**src/rtl/semaforo_sensor_timer.sv**
```systemverilog
// Purpose : conditions the raw car sensor (sync + debounce + minimum-green gate) into CAR,
//           and times the red phase into TIMEOUT, for the traffic-light FSM.
// Latency : car_in -> car_db is 2 + DEBOUNCE edges; CAR/TIMEOUT are registered one edge after their conditions.
// Backpressure: none; free-running observer of the lamp outputs, no handshake.
//
// Ports:
//   clk        system clock, rising edge
//   res        asynchronous active-high reset
//   car_in     raw, asynchronous, bouncing car sensor
//   GRN/YLW/RED lamp outputs of the FSM
//   CAR        conditioned car request (registered)
//   TIMEOUT    red-phase timeout level (registered)
//   lamp_fault sticky illegal-lamp flag (registered)
//
// Optional feature: SEMAFORO_FAULT_EN enables lamp-combination fault detection
// and output forcing; when undefined lamp_fault is tied to 0.
module semaforo_sensor_timer #(
   parameter int RED_CYCLES = 4,
   parameter int MIN_GREEN  = 2,
   parameter int DEBOUNCE   = 3,
   parameter int CNT_W      = 8
) (
   input  logic clk,
   input  logic res,
   input  logic car_in,
   input  logic GRN,
   input  logic YLW,
   input  logic RED,
   output logic CAR,
   output logic TIMEOUT,
   output logic lamp_fault
);

   // Thresholds compared at CNT_W+1 bits so cnt+1 never wraps.
   localparam logic [CNT_W:0]   C_RED_CYCLES = (CNT_W+1)'(RED_CYCLES);
   localparam logic [CNT_W:0]   C_MIN_GREEN  = (CNT_W+1)'(MIN_GREEN);
   localparam logic [CNT_W-1:0] C_DEB_LAST   = (CNT_W)'(DEBOUNCE - 1);
   localparam logic [CNT_W-1:0] C_ONE        = (CNT_W)'(1);
   localparam logic [CNT_W-1:0] C_MAX        = '1;

   logic             r_sync1;
   logic             r_sync2;
   logic             r_car_db;
   logic [CNT_W-1:0] r_deb_cnt;
   logic [CNT_W-1:0] r_grn_cnt;
   logic [CNT_W-1:0] r_red_cnt;
   logic             r_car;
   logic             r_timeout;

   logic [CNT_W:0]   w_grn_inc;
   logic [CNT_W:0]   w_red_inc;
   logic             w_grn_ok;
   logic             w_red_ok;
   logic             w_force;

   assign w_grn_inc = {1'b0, r_grn_cnt} + {{CNT_W{1'b0}}, 1'b1};
   assign w_red_inc = {1'b0, r_red_cnt} + {{CNT_W{1'b0}}, 1'b1};
   assign w_grn_ok  = (w_grn_inc >= C_MIN_GREEN);
   assign w_red_ok  = (w_red_inc >= C_RED_CYCLES);

`ifdef SEMAFORO_FAULT_EN
   logic       r_fault;
   logic [1:0] w_lamp_cnt;
   logic       w_fault_nxt;

   assign w_lamp_cnt  = {1'b0, GRN} + {1'b0, YLW} + {1'b0, RED};
   assign w_fault_nxt = r_fault | (w_lamp_cnt != 2'd1);
   // Force on the next-state value so the edge that detects the fault already yields 0 outputs.
   assign w_force     = w_fault_nxt;
   assign lamp_fault  = r_fault;

   always_ff @(posedge clk or posedge res) begin
      if (res) r_fault <= 1'b0;
      else     r_fault <= w_fault_nxt;
   end
`else
   // YLW only matters for fault checking, which is absent in this build.
   logic w_unused_ylw;
   assign w_unused_ylw = YLW;
   assign w_force      = 1'b0;
   assign lamp_fault   = 1'b0;
`endif

   always_ff @(posedge clk or posedge res) begin
      if (res) begin
         r_sync1   <= 1'b0;
         r_sync2   <= 1'b0;
         r_car_db  <= 1'b0;
         r_deb_cnt <= '0;
         r_grn_cnt <= '0;
         r_red_cnt <= '0;
         r_car     <= 1'b0;
         r_timeout <= 1'b0;
      end else begin
         r_sync1 <= car_in;
         r_sync2 <= r_sync1;

         // Debounce: a new level needs DEBOUNCE consecutive differing samples.
         if (r_sync2 != r_car_db) begin
            if (r_deb_cnt == C_DEB_LAST) begin
               r_car_db  <= r_sync2;
               r_deb_cnt <= '0;
            end else begin
               r_deb_cnt <= r_deb_cnt + C_ONE;
            end
         end else begin
            r_deb_cnt <= '0;
         end

         if (!GRN)                   r_grn_cnt <= '0;
         else if (r_grn_cnt != C_MAX) r_grn_cnt <= r_grn_cnt + C_ONE;

         if (!RED)                   r_red_cnt <= '0;
         else if (r_red_cnt != C_MAX) r_red_cnt <= r_red_cnt + C_ONE;

         // Pre-edge car_db and counters decide the outputs.
         r_car     <= GRN & r_car_db & w_grn_ok & ~w_force;
         r_timeout <= RED & w_red_ok & ~w_force;
      end
   end

   assign CAR     = r_car;
   assign TIMEOUT = r_timeout;

endmodule

```
**config.mk**
```make
export PLATFORM = asap7
export DESIGN_NAME = semaforo_sensor_timer
export DESIGN_NICKNAME = d
export VERILOG_FILES = /design/src/rtl/semaforo_sensor_timer.sv
export SDC_FILE = /design/constraint.sdc
export NUM_CORES = 1
export LEC_CHECK = 0
export BUFFER_PORTS_ARGS = -buffer_cell BUFx2_ASAP7_75t_R
export CAP_MARGIN = 15
export CORE_MARGIN = 0.5
export CORE_UTILIZATION = 31
export CORNER = WC
export DETAILED_ROUTE_END_ITERATION = 6
export GPL_TIMING_DRIVEN = 0
export PLACE_DENSITY = 0.61
export REMOVE_ABC_BUFFERS = 1
export SYNTH_ARGS = -nofsm -noshare
export SYNTH_HDL_FRONTEND = slang
export SYNTH_SLANG_ARGS = --single-unit
```
**constraint.sdc**
```tcl
# times in ps, capacitances in fF
create_clock -name clk -period 320 [get_ports clk]
set_clock_uncertainty 20 [all_clocks]
set_input_delay 64 -clock clk [delete_from_list [all_inputs] [get_ports clk]]
set_output_delay 64 -clock clk [all_outputs]
set_load 2 [all_outputs]
```
### Word-level counts from Yosys, hierarchy flattened

Index checks and enable logic that the tools add are counted.

| storage, ports and cells | value |
|---|---|
| bits in registers | 29 |
| word-level logic and storage cells | 31 |
| output and inout port bits | 3 |
| input port bits | 6 |

| operators by class | value |
|---|---|
| magnitude comparators | 2 |
| add/sub/neg operators | 5 |
| reductions and logical operators | 1 |
| muxes and demuxes | 6 |
| equal/unequal tests | 6 |
| bitwise operators | 3 |

Operator list:

| operator | number |
|---|---|
| two-way mux 8 bit | 6 |
| adder 8 x 1 -> 8 bit, second input constant | 3 |
| adder 8 x 1 -> 9 bit, second input constant | 2 |
| != test 8 bit, second input constant | 2 |
| >= comparator 9 x 2 -> 1 bit, second input constant | 1 |
| >= comparator 9 x 3 -> 1 bit, second input constant | 1 |
| equality test 8 x 2 -> 1 bit, second input constant | 1 |
| != test 2 x 1 -> 1 bit, second input constant | 2 |
| AND 1 bit | 3 |
| AND reduction 2 bit | 1 |
| != test 1 bit | 1 |

### Logic depth before layout (Yosys ltp)

Gate-level depths: netlist of the first run.

| logic depth | value |
|---|---|
| depth after elaboration | 3 |
| depth in mapped cells | 5 |
| depth with buffers taken out | 3 |

### Worst setup path before layout of the first run

Ideal clock, no wire load.

| timing path | value |
|---|---|
| path type | reg-to-reg |
| start | reg r_grn_cnt[0] |
| end | reg r_grn_cnt[4] |
| library setup time | 10.6 ps |
| arrival time | 322.9 ps |
| cell stages (with the launch flop) | 6 |
| slack | -33.5 ps |
| required time | 289.4 ps |
| buffers on the path | 2 |
| clock period less this slack | 353.5 ps |
| cell sequence | DFFASRHQNx1 -> OR4x1 -> BUFx6f -> AO21x1 -> OA211x2 -> BUFx6f |

| on the way | value |
|---|---|
| word-level cells in the longest chain between the ends | 3 |
| elaborated cells on any way between the ends | 5 |
| those cells by class | add/sub: 1; eq/ne: 2; mux: 2 |

Ends and longest elaborated chain:

| what | line | text |
|---|---|---|
| from (decl) | 45 | `logic [CNT_W-1:0] r_grn_cnt;` |
| from (signal assigned) | 111 | `else if (r_grn_cnt != C_MAX) r_grn_cnt <= r_grn_cnt + C_ONE;` |
| adder 8 x 1 -> 8 bit | 111 |  |
| two-way mux 8 bit | 111 |  |
| two-way mux 8 bit | 110 | `if (!GRN) r_grn_cnt <= '0;` |

Several ways; a longest one is shown, not always the timed one. The select of a mux whose other input is x is not followed.
A chain may end at the register's enable or synchronous reset.

### Worst setup path after layout of the first run

| timing path | value |
|---|---|
| start | reg r_red_cnt[2] |
| end | reg r_red_cnt[5] |

| on the way | value |
|---|---|
| word-level cells in the longest chain between the ends | 3 |
| elaborated cells on any way between the ends | 5 |
| those cells by class | add/sub: 1; eq/ne: 2; mux: 2 |

Ends and longest elaborated chain:

| what | line | text |
|---|---|---|
| from (decl) | 46 | `logic [CNT_W-1:0] r_red_cnt;` |
| from (signal assigned) | 114 | `else if (r_red_cnt != C_MAX) r_red_cnt <= r_red_cnt + C_ONE;` |
| adder 8 x 1 -> 8 bit | 114 |  |
| two-way mux 8 bit | 114 |  |
| two-way mux 8 bit | 113 | `if (!RED) r_red_cnt <= '0;` |

Several ways; a longest one is shown, not always the timed one. The select of a mux whose other input is x is not followed.

==> implementation parameters, run 1 <==
Parameter                              Value

Synth
  Library cells used by synthesis ... 24
  Post-synthesis xor/xnor area fraction ... 5.31%
  Post-synthesis area per instance ... 0.159 um^2
  Post-synthesis adder-cell area fraction ... 0%
  Cells after Synth ... 133
  Part of the Yosys area used for sequential elements ... 52.0%
  Post-synthesis instance area ... 21.1 um^2
  Compound-Gate Fraction of Synth Area ... 15.0%
  Combinational family with the most area after synthesis ... simple AND/OR/NAND/NOR gates
  Area share of and/or/nand/nor cells after synthesis ... 20.8%
  #FFs+latches synth ... 29
  Ys Warns ... 1

Drt
  Final routed wire length divided by cell count ... 1.30 um
  Number of violations reported at the end of detailed-routing iteration 0 ... 12
  Number of nets still failing antenna checks after routing ... 0
  Vias per cell ... 5.58
  1st-pass router iterations ... 2
  Count of unresolved DRC violations after routing ... 0
  Via Count ... 1,479
  Detailed-route wire length ... 344 um

Global routing
  All-Layer GR Usage ... 5.17%
  Overflow after GRT ... 0
  Wire length of the first global-routing pass ... 571 um
  Number of global-route vias before repair ... 1,304
  Largest net degree at the start of global routing ... 22

Run status
  Outcome ... finished with violations
  Violations in the final reports ... negative setup slack

Final layout
  Final Net Count ... 210
  Antenna cells ... 0
  Share of post-route cells with drive strength above 1 ... 40.5%
  Layout Area Growth over Synthesis ... 32.6%
  Post-route cell area ... 28.0 um^2
  Filler Cell Count ... 328

Pwr
  Leak Pwr ... 0.291 uW
  Worst VDD drop ... 2.01 mV
  Total power divided by cell area ... 6990 nW/um^2

Clock network
  Level count of the clock H-tree ... 2
  Clock latency at the later pin of the worst-skew pair ... 75 ps
  Root cell of the clock tree ... BUFx2
  TritonCTS sink count ... 29
  TritonCTS clock tree ... done
  Maximum number of buffers from clock root to sink ... 2
  Clock buffers created by TritonCTS ... 5
  Clock-pin slew of the registers on the worst-case setup and hold paths ... 45 ps

Timing
  Number of max-slew violations in the final report ... 0
  Worst relative slew slack ... 68.3%
  Achievable clock frequency ... 3000 MHz
  Actual transition at the worst max-transition pin ... 102 ps
  Final Hold Viols ... 0
  Part of the cycle the worst path needs ... 104%
  Endpoints failing setup ... 13
  Final worst-path setup slack ... -13.2 ps
  Final critical-path required period ... 333 ps
  Unrepaired setup endpoints after global routing ... true
  Accumulated negative setup slack ... -79.0 ps

Worst hold path
  Path category of the worst min-delay check ... in2reg

Critical path
  Kind of launch point of the worst setup path ... register
  Biggest fanout along the worst timing path ... 6
  Endpoint class of the critical path ... register
  Crit path arrival time ... 362 ps
  Type of the worst setup path ... reg2reg
  Data required time at the worst endpoint ... 349 ps

Place
  HPWL Detailed ... 213 um
  Global placement routability congestion ... 0.485
  Post-DP Area ... 23.9 um^2
  Count of buffers inserted at the top-level ports ... 6

Die
  Starting utilization of the core area ... 31.8%
  Area of the die ... 85.7 um^2
  Row cnt ... 30
  Die width ... 9.26 um
  Area of the core ... 66.5 um^2
  Die height ... 9.26 um
  Ports ... 9

Flow run
  Number of max-capacitance violations reported ... 0
==> cells in the final DEF (no fill, tap or decap), drive strengths merged <==
master	instances
AND2	2
AND3	8
AND4	5
AND5	1
AO21	1
AOI21	4
AOI211	1
BUF	53
DFFASRHQN	29
INV	11
NAND2	7
NOR2	4
OA21	8
OA211	5
OAI21	9
OR2	3
OR3	9
OR4	5
OR5	3
TIEHI	29
TIELO	1
XOR2	7
==> per-stage QoR <==
stage               util (%)  std cells  setup slack [ps]  power, uW  hold slack [ps]
finish                  42.1        265             -13.2        196             14.5
global route            42.1        265             -18.0        202             8.84
CTS                     40.3        251             -21.3        192             1.07
detailed placement      36.0        219             -43.0        111             48.2
global placement        35.6        218             -39.6        110             47.9
floorplan                  -        152             -22.6        104             25.1
==> worst max-delay path, stage by stage (launching register included) <==
cell and delay [ps]:
DFFASRHQNx1 121, OR5x1 91, NOR2x2 31, OA211x2 45
==> path summary, 6_finish.rpt <==
check,from,end,slack [ps],cells past startpoint
hold / removal,car_in,r_sync1,14,3
setup / recovery,r_red_cnt[2],r_red_cnt[5],-13,3
min in group asynchronous,res,r_grn_cnt[6],28,4
max in group asynchronous,res,r_deb_cnt[4],169,5
hold reg to reg,r_sync1,r_sync2,47,1
setup reg to reg,r_red_cnt[2],r_red_cnt[5],-13,3
==> report_power, final <==
group	internal (uW)	leakage [uW]	switching, uW
clock	39.0	0.0156	29.3
sequential	63.1	0.0571	6.74
combinational	32.2	0.218	25.0
==> what timing repair did <==
item / in CTS / in global routing
hold endpoints to repair: 9 / 15
gates cloned: 0 / 0
hold buffers: 3 / 3
setup endpoints to repair: 20 / 23
gates resized for setup: 5 / 8
setup buffers: 21 / 11
pin swaps: 12 / 9
==> state kept, by name, indices dropped and copies added, names as in the netlist <==
| signal | cells |
|---|---|
| r_deb_cnt | 8 |
| r_car_db | 1 |
| r_sync1 | 1 |
| r_sync2 | 1 |
| CAR | 1 |
| TIMEOUT | 1 |
| r_red_cnt | 8 |
| r_grn_cnt | 8 |
==> Yosys cell counts <==
| library cell | number | share of area [%] |
|---|---|---|
| DFFASRHQNx1 | 29 | 52 |
| INVx1 | 11 | 2.3 |
| OAI21x1 | 9 | 5.0 |
| OR3x1 | 9 | 3.7 |
| AND3x1 | 8 | 3.3 |
| OA21x2 | 8 | 3.9 |
| NAND2x1 | 7 | 2.9 |
| XOR2x2 | 7 | 5.3 |
| BUFx2 | 6 | 2.1 |
| OA211x2 | 5 | 2.8 |
| OR4x1 | 5 | 2.4 |
| AND4x1 | 4 | 1.9 |
| AOI21x1 | 4 | 2.2 |
| NOR2x1 | 4 | 1.7 |
| BUFx6f | 3 | 2.1 |
| OR2x2 | 3 | 1.2 |
| OR5x1 | 3 | 1.7 |
| AND2x2 | 2 | 0.83 |
| AND4x2 | 1 | 0.55 |
| AND5x1 | 1 | 0.55 |
| AO21x1 | 1 | 0.41 |
| AOI211x1 | 1 | 0.83 |
| TIEHIx1 | 1 | 0.21 |
| TIELOx1 | 1 | 0.21 |
==> logic make-up after synthesis <==
kind of cell / Yosys count
other: 2
and+or+nand+nor: 47
buffers and inverters: 20
xor gates and xnor gates: 7
DFF: 29
AOI/OAI and AO/OA: 28
==> routing by layer <==
| metal | part of all wire [%] | up-vias | routed length [um] | GRT usage (%) |
|---|---|---|---|---|
| M1 | - | 571 | - | - |
| M6 | 0 | 0 | 0 | 0 |
| M2 | 40 | 833 | 138 | 11.6 |
| M3 | 50 | 66 | 173 | 10.0 |
| M5 | 2.9 | 0 | 10 | 2.02 |
| M4 | 6.4 | 9 | 22 | 1.75 |
| M7 | 0 | - | 0 | 0 |
==> layout make-up <==
cell class	count	area, um^2	share of cell area (%)
Tap cell	60	1.75	6.25
Inverter	11	0.496	1.77
Tie cell	30	1.31	4.69
Clock buffer	8	0.919	3.28
Sequential cell	29	11.0	39.3
Timing Repair Buffer	45	3.72	13.3
Multi-Input combinational cell	82	8.82	31.5
No activity file was read; power rests on OpenSTA's default activity.
==> run 2: changes to the inputs <==
--- a/config.mk
+++ b/config.mk
@@ -5,14 +5,15 @@
 export SDC_FILE = /design/constraint.sdc
 export NUM_CORES = 1
 export LEC_CHECK = 0
-export BUFFER_PORTS_ARGS = -buffer_cell BUFx2_ASAP7_75t_R
 export CAP_MARGIN = 15
 export CORE_MARGIN = 0.5
 export CORE_UTILIZATION = 31
 export CORNER = WC
+export CTS_CLUSTER_SIZE = 28
 export DETAILED_ROUTE_END_ITERATION = 6
+export DONT_BUFFER_PORTS = 1
 export GPL_TIMING_DRIVEN = 0
-export PLACE_DENSITY = 0.61
+export PLACE_DENSITY = 0.58
 export REMOVE_ABC_BUFFERS = 1
 export SYNTH_ARGS = -nofsm -noshare
 export SYNTH_HDL_FRONTEND = slang
==> constraint.sdc (replaced) <==
# times in ps, capacitances in fF
create_clock -name clk -period 328 [get_ports clk]
set_clock_uncertainty 20 [all_clocks]
set_input_delay 65.6 -clock clk [delete_from_list [all_inputs] [get_ports clk]]
set_output_delay 65.6 -clock clk [all_outputs]
set_load 2 [all_outputs]
==> implementation parameters, run 2 (synthesized netlist as in run 1, its figures left out) <==
Parameter                              Value

Timing
  Number of max-slew violations in the final report ... 0
  Accumulated negative setup slack ... -20.2 ps
  Endpoints failing setup ... 6
  Final Hold Viols ... 0
  Unrepaired setup endpoints after global routing ... true
  Final worst-path setup slack ... -8.93 ps
  Actual transition at the worst max-transition pin ... 101 ps
  Worst relative slew slack ... 68.4%
  Part of the cycle the worst path needs ... 103%
  Final critical-path required period ... 337 ps
  Achievable clock frequency ... 2970 MHz

Place
  Count of buffers inserted at the top-level ports ... 0
  Total instance count after detailed placement ... 213
  HPWL Detailed ... 212 um
  Post-DP Area ... 23.4 um^2
  Global placement routability congestion ... 0.486

Critical path
  Ordered cell list for the critical path ... OR5x1 > NOR2x1 > OA211x2
  Endpoint class of the critical path ... register
  CP Buf/Inv Count ... 0
  Type of the worst setup path ... reg2reg
  Data required time at the worst endpoint ... 354 ps
  Delay-heaviest family, CP ... flip-flops
  Crit-path max cell delay ... 119 ps
  Kind of launch point of the worst setup path ... register
  Cell with the largest stage delay on the worst path ... DFFASRHQNx1
  Biggest fanout along the worst timing path ... 6
  Crit path arrival time ... 363 ps

Drt
  Number of violations reported at the end of detailed-routing iteration 0 ... 21
  Vias per cell ... 5.69
  Count of unresolved DRC violations after routing ... 0
  Number of nets still failing antenna checks after routing ... 0
  Detailed-route wire length ... 339 um
  1st-pass router iterations ... 2
  Final routed wire length divided by cell count ... 1.33 um
  Via Count ... 1,445

Run status
  Outcome ... finished with violations
  Violations in the final reports ... negative setup slack

Flow run
  Number of max-capacitance violations reported ... 0

Clock network
  Level count of the clock H-tree ... 2
  TritonCTS sink count ... 29
  Maximum number of buffers from clock root to sink ... 2
  Clock-pin slew of the registers on the worst-case setup and hold paths ... 41 ps
  Clock latency at the later pin of the worst-skew pair ... 73 ps
  Root cell of the clock tree ... BUFx2
  TritonCTS clock tree ... done
  Clock buffers created by TritonCTS ... 5

Final layout
  Combined area of the multi-input logic cells ... 8.76 um^2
  Leading cell types in the layout, fill and taps excluded ... 33 x BUFx2, 29 x DFFASRHQNx1, 29 x TIEHIx1, 10 x INVx1
  Filler Cell Count ... 322
  Final Net Count ... 200
  Sequential Area ... 11.0 um^2
  Layout Area Growth over Synthesis ... 26.4%
  Biggest registers after layout ... r_deb_cnt x8, r_grn_cnt x8, r_red_cnt x8
  Post-route core utilization ... 40.2%
  Post-route cell area ... 26.7 um^2
  Most frequent standard cell in the layout excluding fill and tap cells ... BUFx2
  Cell Count, Final, Fillers Out ... 254
  Antenna cells ... 0
  Share of post-route cells with drive strength above 1 ... 36.6%

Pwr
  Total power divided by cell area ... 6290 nW/um^2
  Leak Pwr ... 0.263 uW
  Worst VDD drop ... 1.60 mV

Die
  Area of the die ... 85.7 um^2
  Ports ... 9
  Die height ... 9.26 um
  Row cnt ... 30
  Area of the core ... 66.5 um^2
  Die width ... 9.26 um
  Starting utilization of the core area ... 31.8%

Worst hold path
  Path category of the worst min-delay check ... in2reg

Global routing
  Largest net degree at the start of global routing ... 16
  Wire length of the first global-routing pass ... 592 um
  Overflow after GRT ... 0
  Number of global-route vias before repair ... 1,379
  All-Layer GR Usage ... 5.40%
[run 2: cell count changes in the layout (fill, tap and decap cells not counted)]
cell	change
BUFx3	-5
BUFx2	-3
BUFx12f	-1
BUFx6f	-1
BUFx8	-1
NOR2x1	+1
NOR2x2	-1
[run 2: per-layer routing]
layer | vias to the layer above | global-route usage, % | routed length [um]
M1 | 550 | - | -
M2 | 829 | 11.6 | 127
M3 | 57 | 11.1 | 185
M4 | 9 | 2.23 | 20
M5 | 0 | 1.38 | 6
M6 | 0 | 0 | 0
M7 | - | 0 | 0
[run 2: layout make-up]
class	instances	area share [%]
flip-flops and latches	29	41.2
clock buffers	7	2.29
multi-input cells	82	32.8
repair buffers	35	10.4
inverters	11	1.86
well taps	60	6.55
tie cells	30	4.91
[run 2: worst paths after layout]
path | from | to | slack, ps | cells after the start
worst max-delay path | r_red_cnt[1] | r_red_cnt[5] | -9 | 3
worst min-delay path | GRN | r_grn_cnt[6] | 6 | 2
worst max register to register | r_red_cnt[1] | r_red_cnt[5] | -9 | 3
worst min register to register | r_sync1 | r_sync2 | 48 | 1
max in group asynchronous | res | r_grn_cnt[7] | 210 | 4
min in group asynchronous | res | r_red_cnt[4] | 26 | 4
[run 2: report_power, final]
group | total, uW | leakage (uW) | switching [uW] | internal, uW
logic | 50.9 | 0.196 | 22.8 | 27.9
clock network | 48.8 | 0.00896 | 26.4 | 22.4
registers | 68.3 | 0.0571 | 6.60 | 61.6
[run 2: metrics by stage]
stage / setup WS, ps / hold slack (ps) / total power, uW
floorplan: -14.6 / 26.7 / 102
global placement: -33.0 / 26.8 / 105
detailed placement: -35.9 / 26.8 / 106
CTS: -5.64 / 3.88 / 165
global route: -16.0 / 0.671 / 175
finish: -8.93 / 6.40 / 168
[run 2: timing repair]
action                     4_1_cts  5_1_grt
setup endpoints to repair       18       14
pin swaps                        5        6
hold endpoints to repair        33        0
hold buffers                     8        0
resized for setup                3        3
setup buffers                   21        5
[run 2: worst register-to-register path, delay by kind of cell (launching register included)]
family	cells	stage delay, ps
AO/OA/AOI/OAI	1	52
flip-flops	1	119
AND/OR/NAND/NOR	2	118
